===== config.mk =====
export PLATFORM = asap7
export DESIGN_NAME = uart_transmitter
export DESIGN_NICKNAME = d
export VERILOG_FILES = /design/src/rtl/uart_pkg.sv /design/src/rtl/uart_transmitter_baud_gen.sv /design/src/rtl/uart_transmitter.sv
export SDC_FILE = /design/constraint.sdc
export NUM_CORES = 1
export LEC_CHECK = 0
export ABC_AREA = 0
export ABC_CLOCK_PERIOD_IN_PS = 630
export BUFFER_PORTS_ARGS = -buffer_cell BUFx2_ASAP7_75t_R
export CAP_MARGIN = 20
export CORE_MARGIN = 1
export CORE_UTILIZATION = 60
export CORNER = TC
export DETAILED_ROUTE_END_ITERATION = 8
export HOLD_SLACK_MARGIN = 15.0
export PLACE_DENSITY = 0.82
export REMOVE_ABC_BUFFERS = 1
export SYNTH_ARGS = -nofsm -noshare
export SYNTH_HDL_FRONTEND = slang
export SYNTH_SLANG_ARGS = --single-unit
export TNS_END_PERCENT = 5

===== constraint.sdc =====
# times in ps, capacitances in fF
create_clock -name clk -period 630 [get_ports clk]
set_input_delay 94.5 -clock clk [delete_from_list [all_inputs] [get_ports clk]]
set_output_delay 94.5 -clock clk [all_outputs]
set_load 2 [all_outputs]

===== src/rtl/uart_pkg.sv =====
// Shared UART definitions for transmitter and receiver: state encoding, frame widths, clog2.
// Define UART_TX_PARITY_EN to add the even-parity state to the transmitter frame.
package uart_pkg;

  localparam int DATA_BITS  = 8;
  localparam int START_BITS = 1;
  localparam int STOP_BITS  = 1;

  typedef enum logic [2:0] {
    IDLE   = 3'd0,
    START  = 3'd1,
    DATA   = 3'd2,
`ifdef UART_TX_PARITY_EN
    PARITY = 3'd3,
`endif
    STOP   = 3'd4
  } tx_state_t;

  // Bits needed to count 0..value-1.
  function automatic int clog2(input int value);
    int result;
    int remaining;
    result    = 0;
    remaining = value - 1;
    while (remaining > 0) begin
      result++;
      remaining = remaining >> 1;
    end
    return result;
  endfunction

endpackage


===== src/rtl/uart_transmitter_baud_gen.sv =====
// Symbol timing for the UART transmitter: one-cycle symbol_edge every SYMBOL_EDGE_TIME cycles,
// realigned to the frame by restart.
module uart_baud_gen
  import uart_pkg::*;
#(
  parameter int SYMBOL_EDGE_TIME = 2
) (
  input  logic clk,
  input  logic rst,
  input  logic restart,
  output logic symbol_edge
);

  localparam int CW = clog2(SYMBOL_EDGE_TIME);
  localparam logic [CW-1:0] LAST = CW'(SYMBOL_EDGE_TIME - 1);

  logic [CW-1:0] count;

  always_ff @(posedge clk or negedge rst) begin
    if (!rst) begin
      count <= '0;
    end else if (restart || count == LAST) begin
      count <= '0;
    end else begin
      count <= count + CW'(1);
    end
  end

  // High during the final cycle of a symbol, so the FSM moves on at the next edge.
  assign symbol_edge = (count == LAST);

endmodule


===== src/rtl/uart_transmitter.sv =====
// UART transmitter: 8 data bits LSB first, one start and one stop bit; valid/ready byte input.
// Define UART_TX_PARITY_EN to insert an even-parity bit after the data bits.
module uart_transmitter
  import uart_pkg::*;
#(
  parameter int CLOCK_FREQ = 50_000_000,
  parameter int BAUD_RATE  = 115_200
) (
  input  logic       clk,
  input  logic       rst,
  input  logic [7:0] data_in,
  input  logic       data_in_valid,
  output logic       data_in_ready,
  output logic       serial_out,
  output tx_state_t  state
);

  localparam int RAW_EDGE_TIME    = CLOCK_FREQ / BAUD_RATE;
  localparam int SYMBOL_EDGE_TIME = (RAW_EDGE_TIME < 2) ? 2 : RAW_EDGE_TIME;
  localparam int IW = clog2(DATA_BITS);
  localparam logic [IW-1:0] LAST_BIT = IW'(DATA_BITS - 1);

  // Handshake: a byte transfers on a rising edge where data_in_valid and data_in_ready are both 1;
  // ready is a register that is high only in IDLE, so it never depends on valid in the same cycle.

  tx_state_t            state_q, state_d;
  logic [DATA_BITS-1:0] shift_q, shift_d;
  logic [IW-1:0]        bit_q, bit_d, bit_nx;
  logic                 serial_d, ready_d;
  logic                 accept, symbol_edge;

  uart_baud_gen #(
    .SYMBOL_EDGE_TIME(SYMBOL_EDGE_TIME)
  ) u_baud_gen (
    .clk        (clk),
    .rst        (rst),
    .restart    (accept),
    .symbol_edge(symbol_edge)
  );

  assign accept = (state_q == IDLE) && data_in_ready && data_in_valid;
  assign state  = state_q;

  always_comb begin
    state_d  = state_q;
    shift_d  = shift_q;
    bit_d    = bit_q;
    bit_nx   = bit_q + IW'(1);
    serial_d = serial_out;
    case (state_q)
      IDLE: begin
        if (accept) begin
          state_d  = START;
          shift_d  = data_in;
          bit_d    = '0;
          serial_d = 1'b0;
        end
      end
      START: begin
        if (symbol_edge) begin
          state_d  = DATA;
          serial_d = shift_q[bit_q];
        end
      end
      DATA: begin
        if (symbol_edge) begin
          if (bit_q == LAST_BIT) begin
            bit_d = '0;
`ifdef UART_TX_PARITY_EN
            state_d  = PARITY;
            serial_d = ^shift_q;
`else
            state_d  = STOP;
            serial_d = 1'b1;
`endif
          end else begin
            bit_d    = bit_nx;
            serial_d = shift_q[bit_nx];
          end
        end
      end
`ifdef UART_TX_PARITY_EN
      PARITY: begin
        if (symbol_edge) begin
          state_d  = STOP;
          serial_d = 1'b1;
        end
      end
`endif
      STOP: begin
        if (symbol_edge) begin
          state_d  = IDLE;
          serial_d = 1'b1;
        end
      end
      default: begin
        state_d  = IDLE;
        serial_d = 1'b1;
      end
    endcase
    // Ready follows the state being entered, so it rises with the IDLE cycle between frames.
    ready_d = (state_d == IDLE);
  end

  always_ff @(posedge clk or negedge rst) begin
    if (!rst) begin
      state_q       <= IDLE;
      shift_q       <= '0;
      bit_q         <= '0;
      serial_out    <= 1'b1;
      data_in_ready <= 1'b0;
    end else begin
      state_q       <= state_d;
      shift_q       <= shift_d;
      bit_q         <= bit_d;
      serial_out    <= serial_d;
      data_in_ready <= ready_d;
    end
  end

endmodule

==> results by stage, run 1 <==
Run status:
- The flow ran to the end, and the final reports show no timing, DRC or antenna violations.

Logic synthesis:
- The share of synthesized registers carrying an async set or reset is between 90% and 100%.
- For this run, the register share of the synthesized area comes to a little under half.
- In this run, distinct cell masters in the synthesized netlist total 27.
- For this run, the number of Yosys warnings is 1.
- The mapped netlist covers ~21 um2.
- The cell count after synthesis is 149.
- The commonest register cell after synthesis is DFFASRHQNx1.
- The register bit count reported by yosys is 25.
- Dividing the synthesized area by the synthesized cell count gives 0.141 um2.

Final layout:
- After filler insertion, the fill cell instance count of the layout stands at around 170.
- The number of nets in the layout is about 200.
- The repair_antennas step left the layout with diodes totalling 0.
- The post-synthesis to final-layout area growth is 15.0%.
- Cells with a size suffix above 1 make up approximately a quarter of the layout.

Timing:
- For the final routed database, the setup TNS stands at 0 ps.
- The worst hold slack is approximately 54 ps.
- The shortest clock period the worst path allows after layout is between 300 and 400 ps.
- The worst-margin pin slew is approximately 120 ps.
- The top achievable clock speed is ~3300 MHz.
- The number of slew-limit violations in the final report is 0.
- The number of failing hold endpoints at the final stage was 0.
- On the final layout, the worst clock skew is between 4 and 5 ps.
- Setup repair after global routing left no endpoint under its margin.
- The period utilization is between 40% and 50%.
- Measured against its own limit, the worst slew margin works out to 62.4%.
- The number of failing setup endpoints in the final timing report is 0.

Power and ir drop:
- Power comes to 0.164 mW.
- The cell area power density is between 6000 and 7000 mW/mm2.
- The static leakage is around 16 nW.
- Across the VDD grid, the largest voltage drop is between 3 and 4 mV.

Detailed routing:
- The M3 wire length is between 150 and 200 um.
- In the routed design, unresolved DRC markers number 0.
- After detailed routing, the number of vias per cell comes to between 6 and 7.
- Detailed routing placed a total of approximately 34 um of wire on M4.
- The via count is 1,439.
- The routed wire length is roughly 340 um.
- The wire length on M2 is roughly 130 um.
- The number of iterations in the first detailed-routing pass is 2.
- The remaining antenna violation count is 0.
- The number of DRC markers in iteration 0 is 40.
- Dividing the detail-routed wire length by the instance count gives ~1.5 um.

Clock network:
- The deepest clock path buffer count is 2.
- The worst-skew pair later-pin latency is roughly 51 ps.
- The post-CTS setup repair buffer count is 0.
- In this run the number of H-tree levels came out at 1.
- The number of buffers created by CTS is 3.
- The tree built by TritonCTS fans out to 25 sinks.
- The hold-fix buffer count after cts is 0.
- Post-CTS repair changed the size of 0 cells.
- The tree is rooted in a BUFx2.
- After clock tree synthesis, the clock-pin slew on the worst setup and hold paths is roughly 42 ps.
- The CTS tree is built.

Die:
- The starting utilization of the core area is 63.4%.
- The initialized floorplan defines 21 standard-cell rows.
- The full die area is between 60 and 70 um2.
- The area inside the core boundary is between 30 and 40 um2.
- The die extent in y is ~8 um.
- The die width is 7.91 um.
- 16 I/O pins were placed.

Global route:
- The via count of the first global-routing pass is around 1,300.
- Entering global routing, the biggest net connects 26 pins.
- The all-layer global routing usage is under 10%.
- The total overflow left after global routing is 0.
- The first global-routing pass estimated between 500 and 600 um of wire.

Worst setup path:
- Traced cell by cell, the critical path runs through OR2x2, OR5x1, OA31x2, OAI21x1, OA31x2.
- The critical path contains buffers and inverters numbering 0 combined.
- On the worst path, the slowest cell contributes a delay of 93 ps.
- The startpoint kind of the worst setup timing path is a flip-flop.
- The sort of element at the end of the critical path is a flip-flop.
- Among the stages of the critical path, the cell type that occurs most often is OA31x2.
- The data required time at the worst endpoint is around 670 ps.
- The critical setup path kind is flip-flop to flip-flop.
- The largest individual stage delay along the critical path comes from the cell DFFASRHQNx1.
- The arrival time at the worst endpoint is about 340 ps.
- The maximum net fanout on the critical path is 9.
- The largest delay contributor family on the critical path is simple AND/OR/NAND/NOR gates.

Placed design:
- The final estimated routing congestion in global placement is 0.481.
- The placed wire-length estimate is between 200 and 250 um.
- The count of buffers inserted at the top-level ports is 15.

Flow run:
- The number of maximum-capacitance constraint violations is 0.

Min path:
- The worst hold-check path type is input port to asynchronous set/reset pin.
[flip-flops by register name, indices dropped and copies added (netlist names)]
register and count:
data_in_ready 1, shift_q 8, u_baud_gen.count 9, bit_q 3, state 3, serial_out 1
[worst reg2reg max path: cells and delay by family (launching register included)]
family	cells	stage delay, ps
and+or+nand+nor	2	107
DFF	1	93
AOI/OAI and AO/OA	3	90
[cells in the mapped netlist (all sizes together), types with 3 or more instances]
cell	number	area (um2)
DFFASRHQN	25	9.48
AND3	10	0.875
AND2	8	0.700
BUF	7	0.656
AO21	15	1.31
OA21	3	0.306
OAI21	6	0.700
OR3	6	0.525
NAND2	14	1.22
NOR2	9	0.787
AND4	3	0.306
OR2	7	0.612
INV	16	0.700
OR4	3	0.335
[report_power, final]
group | leakage, nW | switching, mW | internal [mW]
Combinational | 11.5 | 0.0256 | 0.0345
Clock | 0.512 | 0.0141 | 0.0116
Sequential | 4.06 | 0.0182 | 0.0600
[area by class of cell]
| cell class | count | area [um2] | area share, % |
|---|---|---|---|
| clock buffers | 4 | 0.423 | 1.75 |
| inverters | 16 | 0.700 | 2.90 |
| multi-input cells | 100 | 10.1 | 41.9 |
| flip-flops and latches | 25 | 9.48 | 39.3 |
| well taps | 42 | 1.22 | 5.08 |
| tie cells | 25 | 1.09 | 4.54 |
| repair buffers | 15 | 1.09 | 4.54 |
[cells in the final DEF (no fill, tap or decap)]
cell / netlist / final
OR4x2: 2 / 2
OR2x2: 7 / 7
AND2x2: 8 / 8
OR4x1: 1 / 1
NAND2x1: 14 / 14
OAI21x1: 6 / 6
NAND3x1: 1 / 1
AO21x1: 15 / 15
OA211x2: 2 / 2
BUFx2: 5 / 18
OR5x1: 1 / 1
OA222x2: 1 / 1
TIEHIx1: 1 / 25
DFFASRHQNx1: 25 / 25
AND5x1: 2 / 2
BUFx10: 0 / 1
XOR2x2: 2 / 2
OR3x1: 6 / 6
INVx1: 16 / 16
AO32x1: 2 / 2
NOR2x1: 9 / 9
AO22x2: 1 / 1
OA21x2: 3 / 3
AOI211x1: 2 / 2
AND3x1: 10 / 10
AND4x1: 3 / 3
OA31x2: 2 / 2
[per-layer routing]
| metal | up-vias | part of all wire [%] | global-route usage (%) |
|---|---|---|---|
| M1 | 555 | - | - |
| M2 | 781 | 38 | 18.4 |
| M3 | 91 | 49 | 14.1 |
| M4 | 12 | 10 | 2.34 |
| M5 | 0 | 2.6 | 2.29 |
| M6 | 0 | 0 | 0 |
| M7 | - | 0 | 0 |
[stage by stage]
| step | cell area, um2 | instances | worst slack [ps] | util (%) |
|---|---|---|---|---|
| global route | 24.1 | 227 | 317 | 72.9 |
| finish | 24.1 | 227 | 326 | 72.9 |
| floorplan | 21.4 | 166 | 351 | - |
| global placement | 23.7 | 223 | 329 | 71.6 |
| detailed placement | 23.7 | 223 | 325 | 71.6 |
| CTS | 24.1 | 227 | 328 | 72.9 |
[final timing paths]
| check | cells past startpoint | from | slack [ps] | end |
|---|---|---|---|---|
| max | 5 | u_baud_gen.count[0]$_DFF_PN0_ | 326 | serial_out$_DFFE_PN1P_ |
| min | 1 | rst | 54 | u_baud_gen.count[1]$_DFF_PN0_ |
| max reg2reg | 5 | u_baud_gen.count[0]$_DFF_PN0_ | 326 | serial_out$_DFFE_PN1P_ |
| min reg2reg | 2 | shift_q[3]$_DFFE_PN0P_ | 68 | shift_q[3]$_DFFE_PN0P_ |
| max in group asynchronous | 1 | rst | 520 | serial_out$_DFFE_PN1P_ |
| min in group clk | 2 | data_in[4] | 56 | shift_q[4]$_DFFE_PN0P_ |
[cells by family after synthesis]
| family | share of synthesized area, % |
|---|---|
| buffers and inverters | 6.47 |
| other | 0.209 |
| DFF | 45.2 |
| xor gates and xnor gates | 1.53 |
| and+or+nand+nor | 28.0 |
| AOI/OAI and AO/OA | 18.6 |
(Power assumes the default switching activity.)
==> run 2: changes to the inputs <==
- ABC_CLOCK_PERIOD_IN_PS: 630 -> 260
- CORE_UTILIZATION: 60 -> 53
- PLACE_DENSITY: 0.82 -> 0.77
- clock period: 630 -> 260 ps (I/O delays scaled with it)
==> results by stage, run 2 (synthesis results as in run 1) <==
Timing:
- Setup repair after global routing could not meet its margin everywhere.
- The worst clock skew is 4.88 ps (+0.249 ps).
- The shortest clock period the worst path allows after layout was 257 ps (-46.6 ps).
- The number of slew-limit violations in the final report is 0 (unchanged).
- The number of failing hold endpoints at the final stage was 0 (unchanged).
- The number of failing setup endpoints in the final timing report is 0 (unchanged).
- The normalized max-slew margin is 75.1% (+13 points).
- The final critical-path setup slack is 2.75 ps (-323 ps).
- The worst-margin pin slew is 79.7 ps (-40.5 ps).
- The period utilization is 98.9% (+51 points).
- The top achievable clock speed was 3890 MHz (+18%).

Worst setup path:
- The cell depth of the worst flop-to-flop path is 5 (unchanged).
- The critical path in this run is classified as flip-flop to flip-flop.
- The startpoint kind of the worst setup timing path is a flip-flop.
- The worst register-to-register path begins at u_baud_gen.count[3]$_DFF_PN0_.
- In this run the critical register-to-register path is captured at u_baud_gen.count[8]$_DFF_PN0_.
- The setup slack of the worst register-to-register path was 3 ps (-323 ps).
- The maximum net fanout on the critical path is 4 (-5).
- The data required time at the worst endpoint came to 298 ps (-368 ps).
- The arrival time at the worst endpoint is 295 ps (-45 ps).
- The sort of element at the end of the critical path is a flip-flop.

Placed design:
- The count of buffers inserted at the top-level ports is 15 (unchanged).
- The final estimated routing congestion in global placement came to 0.526 (+9.2%).
- The total placed instance area is 25.2 um2 (+6.5%).
- The minimum setup slack after placement is 6.64 ps (-318 ps).
- The placed wire-length estimate is 288 um (+17%).

Min path:
- The startpoint of the tightest hold check path is data_in[6].
- The min-delay analysis places its worst path in the category input port to flip-flop.
- For hold timing, the worst endpoint is shift_q[6]$_DFFE_PN0P_.
- Counting instances, the worst hold path has a depth of 3.

Run status:
- The run finished with clean final reports.

Final layout:
- The largest register by flop count is u_baud_gen.count.
- In the final layout, the registers with the most flip-flops are u_baud_gen.count: 9 flops, shift_q: 8 flops.
- The combined area of the multi-input logic cells is 10.3 um2 (+1.7%).
- The post-synthesis to final-layout area growth is 26.4%.
- Leaving out fill and tap cells, the most frequent cells in the layout are 25 x DFFASRHQNx1, 25 x TIEHIx1, 25 x BUFx2.
- The layout cell share with drive strength beyond 1 is 35.1% (+9.7 points).
- The number of diodes added for antenna fixing is 0 (unchanged).
- The number of nets in the layout was 223 (+13%).
- The final design area excluding fillers came to 26.5 um2 (+10%).
- The count of filler cells inserted in the layout is 203 (+18%).
- The flip-flop count of the largest register, all copies and words added is 9 (unchanged).
- The register cell area after layout came to 9.48 um2 (unchanged).

Die:
- The die extent in y is 8.29 um (+4.8%).
- The die width is 8.29 um (+4.8%).
- The area inside the core boundary is 36.9 um2 (+12%).
- The standard-cell row count is 22 (+4.8%).
- The full die area is 68.7 um2 (+9.8%).
- The total I/O pin count is 16 (unchanged).
- The starting utilization of the core area is 56.8% (-6.6 points).

Detailed routing:
- The remaining antenna violation count came to 0 (unchanged).
- The M3 wire length came to 191 um (+14%).
- The M4 wirelength from detailed routing is 32 um (-5.9%).
- The final routed DRC violation total is 0 (unchanged).
- The routed wirelength normalized by instance count was 1.46 um (-2.6%).
- The routed wire length is 373 um (+9.4%).
- The number of iterations in the first detailed-routing pass is 3 (+1).
- The number of DRC markers in iteration 0 is 33 (-18%).
- The number of vias per cell after detailed routing is 5.87 (-7.3%).
- The via count is 1,498 (+4.1%).
- The wire length on M2 is 142 um (+10%).

Global route:
- The global-route wire length before repair is 640 um (+8.3%).
- The pin count of the biggest net entering global routing came to 18 (-31%).
- The all-layer global routing usage is 7.31% (-0.20 points).
- The remaining global-route overflow is 0 (unchanged).
- The via count of the first global-routing pass is 1,453 (+12%).

Power and ir drop:
- The overall power came to 0.428 mW (+160%).
- The static leakage came to 19.6 nW (+22%).
- The peak supply drop is 4.76 mV (+23%).
- The cell area power density is 16,100 mW/mm2 (+140%).

Clock network:
- The clock sink total is 25 (unchanged).
- The deepest clock path buffer count is 2 (unchanged).
- The clock-pin slew on the worst setup and hold paths is 42 ps (about the same).
- TritonCTS built the clock tree.
- In this run the clock root is driven by a BUFx2.
- The number of buffers created by CTS came to 3 (unchanged).
- The CTS H-tree depth is 1 (unchanged).
- The worst-skew pair later-pin latency is 50 ps (about the same).

Flow run:
- The number of maximum-capacitance constraint violations is 0 (unchanged).
==> run 2: final cells by class <==
class / instances / share of cell area, %
inverters: 16 / 2.64
multi-input cells: 100 / 38.7
repair buffers: 41 / 12.3
clock buffers: 4 / 1.60
well taps: 44 / 4.84
flip-flops and latches: 25 / 35.8
tie cells: 25 / 4.13
==> run 2: worst max path at each step <==
stage / startpoint / to / slack, ps / depth (start not counted)
2_1_floorplan: u_baud_gen.count[0]$_DFF_PN0_ / serial_out$_DFFE_PN1P_ / -19 / 5
3_3_place_gp: u_baud_gen.count[3]$_DFF_PN0_ / u_baud_gen.count[8]$_DFF_PN0_ / 11 / 5
3_5_place_dp: u_baud_gen.count[3]$_DFF_PN0_ / u_baud_gen.count[8]$_DFF_PN0_ / 7 / 5
4_1_cts: u_baud_gen.count[0]$_DFF_PN0_ / serial_out$_DFFE_PN1P_ / 0.3 / 5
5_1_grt: u_baud_gen.count[3]$_DFF_PN0_ / u_baud_gen.count[8]$_DFF_PN0_ / -4 / 5
6_report: u_baud_gen.count[3]$_DFF_PN0_ / u_baud_gen.count[8]$_DFF_PN0_ / 3 / 5
==> run 2: what timing repair did <==
action,4_1_cts,5_1_grt
setup buffers,0,2
gates resized for setup,0,1
hold buffers,7,0
hold endpoints to repair,29,0
endpoints found under the setup margin,0,3
==> run 2: stage by stage <==
stage          setup TNS, ps  util [%]  hold slack, ps  std cells
2_1_floorplan          -31.0         -            12.3        166
3_3_place_gp               0      68.4            60.2        242
3_5_place_dp               0      68.4            60.2        242
4_1_cts                    0      70.9            16.3        253
5_1_grt                -6.71      71.9            15.5        255
6_report                   0      71.9            16.8        255
==> run 2: power by group <==
| group | internal (mW) | total (mW) | switching (mW) | leakage, nW |
|---|---|---|---|---|
| registers | 0.145 | 0.178 | 0.0334 | 4.06 |
| clock network | 0.0281 | 0.0613 | 0.0332 | 0.512 |
| logic | 0.108 | 0.188 | 0.0808 | 15.0 |
| total | 0.280 | 0.428 | 0.147 | 19.6 |
==> run 2: per-layer routing <==
metal	part of all wire [%]	track usage [%]
M2	38	16.6
M3	51	15.3
M4	8.6	2.32
M5	1.6	1.34
M6	0	0
M7	0	0
==> run 2: critical path, stage by stage (launching register included) <==
cell and delay, ps:
DFFASRHQNx1 82, OR4x2 51, OR3x1 34, OR2x2 27
XOR2x2 33, AND2x2 19
==> run 3: changes to the inputs <==
- GPL_TIMING_DRIVEN: not set -> 0
==> results by stage, run 3 (synthesis results as in run 1) <==
Worst setup path:
- The arrival time at the worst endpoint was 306 ps (+10 ps).
- The startpoint kind of the worst setup timing path is a flip-flop.
- The launch point of the worst path is u_baud_gen.count[3]$_DFF_PN0_.
- The signal on the critical path passes through OR4x2, OR3x1, OR2x2, XOR2x2, AND2x2.
- The critical-path cell with the highest stage delay is DFFASRHQNx1.
- The cell depth of the worst flop-to-flop path is 5 (unchanged).
- The data required time at the worst endpoint is 299 ps (+2 ps).
- The maximum net fanout on the critical path was 4 (unchanged).
- In this run the critical register-to-register path is captured at u_baud_gen.count[8]$_DFF_PN0_.
- The setup slack of the worst register-to-register path is -6 ps (-9 ps).
- The delay contributed by the slowest stage of the critical path is 83 ps (about the same).
- The startpoint identified for the worst register-to-register timing path is u_baud_gen.count[3]$_DFF_PN0_.
- By startpoint and endpoint, the worst setup path is classified as flip-flop to flip-flop.
- The worst setup path is captured at a flip-flop.
- In this run the worst setup path terminates at u_baud_gen.count[8]$_DFF_PN0_.

Final layout:
- The largest registers in the layout are u_baud_gen.count: 9 flops, shift_q: 8 flops.
- The top cell types in the final layout, fill and taps aside, are 26 x BUFx2, 25 x DFFASRHQNx1, 25 x TIEHIx1.
- The layout cell share with drive strength beyond 1 was 33.2% (-1.9 points).
- Compared with the post-synthesis result, the final layout area differs by 22.5%.
- The number of nets in the layout came to 214 (-4.0%).
- The final design area excluding fillers came to 25.7 um2 (-3.1%).
- The largest register by flop count is u_baud_gen.count.
- The library cell used most frequently in the layout, excluding fill and tap cells, is BUFx2.
- The flip-flop count of the largest register, all copies and words added is 9 (unchanged).
- The number of diodes added for antenna fixing is 0 (unchanged).

Power and ir drop:
- The cell area power density was 15,800 mW/mm2 (-1.9%).
- The peak supply drop is 4.46 mV (-6.4%).
- The static leakage is 18.1 nW (-7.7%).
- The overall power was 0.407 mW (-5.0%).

Detailed routing:
- The M3 wire length is 186 um (-2.6%).
- The M4 wirelength from detailed routing is 32 um (unchanged).
- The number of DRC markers in iteration 0 was 33 (unchanged).
- The routed wirelength normalized by instance count is 1.50 um (+2.3%).
- The routed wire length is 368 um (-1.3%).
- The final routed DRC violation total is 0 (unchanged).
- The number of iterations in the first detailed-routing pass is 3 (unchanged).
- The via count was 1,508 (+0.67%).
- The wire length on M2 came to 141 um (-0.70%).
- The remaining antenna violation count came to 0 (unchanged).
- The number of vias per cell after detailed routing was 6.13 (+4.4%).

Placed design:
- The final estimated routing congestion in global placement is 0.508 (-3.4%).
- The count of buffers inserted at the top-level ports is 15 (unchanged).
- The total placed instance area is 23.7 um2 (-5.9%).
- The placed wire-length estimate was 247 um (-14%).
- The minimum setup slack after placement is -35.0 ps (-41.7 ps).

Timing:
- The period utilization was 102% (+3.4 points).
- The number of slew-limit violations in the final report is 0 (unchanged).
- The number of failing setup endpoints in the final timing report is 4 (+4).
- The normalized max-slew margin is 67.3% (-7.8 points).
- The final critical-path setup slack was -6.20 ps (-8.95 ps).
- The shortest clock period the worst path allows after layout is 266 ps (+8.95 ps).
- The top achievable clock speed came to 3760 MHz (-3.4%).
- The number of failing hold endpoints at the final stage was 0 (unchanged).
- The worst-margin pin slew came to 105 ps (+25.0 ps).
- Setup repair after global routing could not meet its margin everywhere.
- The worst clock skew was 4.14 ps (-0.739 ps).

Run status:
- The run finished, with violations left.
- The checks that failed: setup timing.

Die:
- The die extent in y was 8.29 um (unchanged).
- The die width is 8.29 um (unchanged).
- The total I/O pin count is 16 (unchanged).
- The full die area was 68.7 um2 (unchanged).
- The starting utilization of the core area is 56.8% (unchanged).
- The area inside the core boundary came to 36.9 um2 (unchanged).
- The standard-cell row count is 22 (unchanged).

Min path:
- The startpoint of the tightest hold check path is data_in[6].
- The worst hold-check path type is input port to flip-flop.

Clock network:
- The deepest clock path buffer count was 2 (unchanged).
- TritonCTS built the clock tree.
- The CTS H-tree depth came to 1 (unchanged).
- The clock sink total is 25 (unchanged).
- The number of buffers created by CTS is 3 (unchanged).
- The buffer type at the clock tree root is BUFx2.
- The worst-skew pair later-pin latency was 50 ps (about the same).
- The clock-pin slew on the worst setup and hold paths was 41 ps (about the same).

Global route:
- The via count of the first global-routing pass is 1,414 (-2.7%).
- The remaining global-route overflow was 0 (unchanged).
- The pin count of the biggest net entering global routing is 22 (+4).
- The global-route wire length before repair was 619 um (-3.3%).
- The all-layer global routing usage is 6.94% (-0.38 points).

Flow run:
- The number of maximum-capacitance constraint violations is 0 (unchanged).
[run 3: repair_timing]
action,CTS,global route
hold endpoints to repair,28,0
gates resized for setup,3,0
cloned,0,0
setup buffers,10,0
pin swaps,6,2
endpoints found under the setup margin,10,11
hold buffers,7,0
[run 3: worst min-delay path by stage]
stage | to | depth (start not counted)
floorplan | serial_out$_DFFE_PN1P_ | 0
finish | shift_q[6]$_DFFE_PN0P_ | 3
detailed placement | u_baud_gen.count[3]$_DFF_PN0_ | 1
global route | shift_q[6]$_DFFE_PN0P_ | 3
CTS | shift_q[6]$_DFFE_PN0P_ | 3
global placement | u_baud_gen.count[2]$_DFF_PN0_ | 1
[run 3: per-layer routing]
layer  vias up  global-route usage [%]  part of all wire [%]
M1         589                       -                     -
M2         825                    16.3                    38
M3          85                    13.9                    51
M4           9                    1.77                   8.7
M5           0                    1.92                   2.2
M6           0                       0                     0
M7           -                       0                     0
[run 3: per-stage QoR]
stage | setup TNS, ps | hold WS (ps) | cells | utilization (%)
3_5_place_dp | -101 | 60.9 | 225 | 64.3
6_report | -15.4 | 17.3 | 246 | 69.6
2_1_floorplan | -31.0 | 12.3 | 166 | -
5_1_grt | -43.6 | 15.3 | 246 | 69.6
3_3_place_gp | -91.1 | 61.3 | 225 | 64.3
4_1_cts | -18.4 | 16.3 | 246 | 69.6
[run 3: layout make-up]
type / instances / area [um2]
Clock buffer: 4 / 0.292
Fill cell: 196 / 11.2
Inverter: 16 / 0.700
Multi-Input combinational cell: 100 / 10.3
Sequential cell: 25 / 9.48
Tap cell: 44 / 1.28
Tie cell: 25 / 1.09
Timing Repair Buffer: 32 / 2.54
[run 3: worst max-delay path: cells and delay by family, from the launching register on]
kind | cells | cell delay [ps]
simple gates | 4 | 140
xor+xnor | 1 | 33
flops | 1 | 83
[run 3: report_power, final]
group          total (mW)  internal (mW)  switching, mW
registers           0.184          0.145         0.0390
clock network      0.0493         0.0158         0.0336
logic               0.173          0.100         0.0727
total               0.407          0.261          0.145
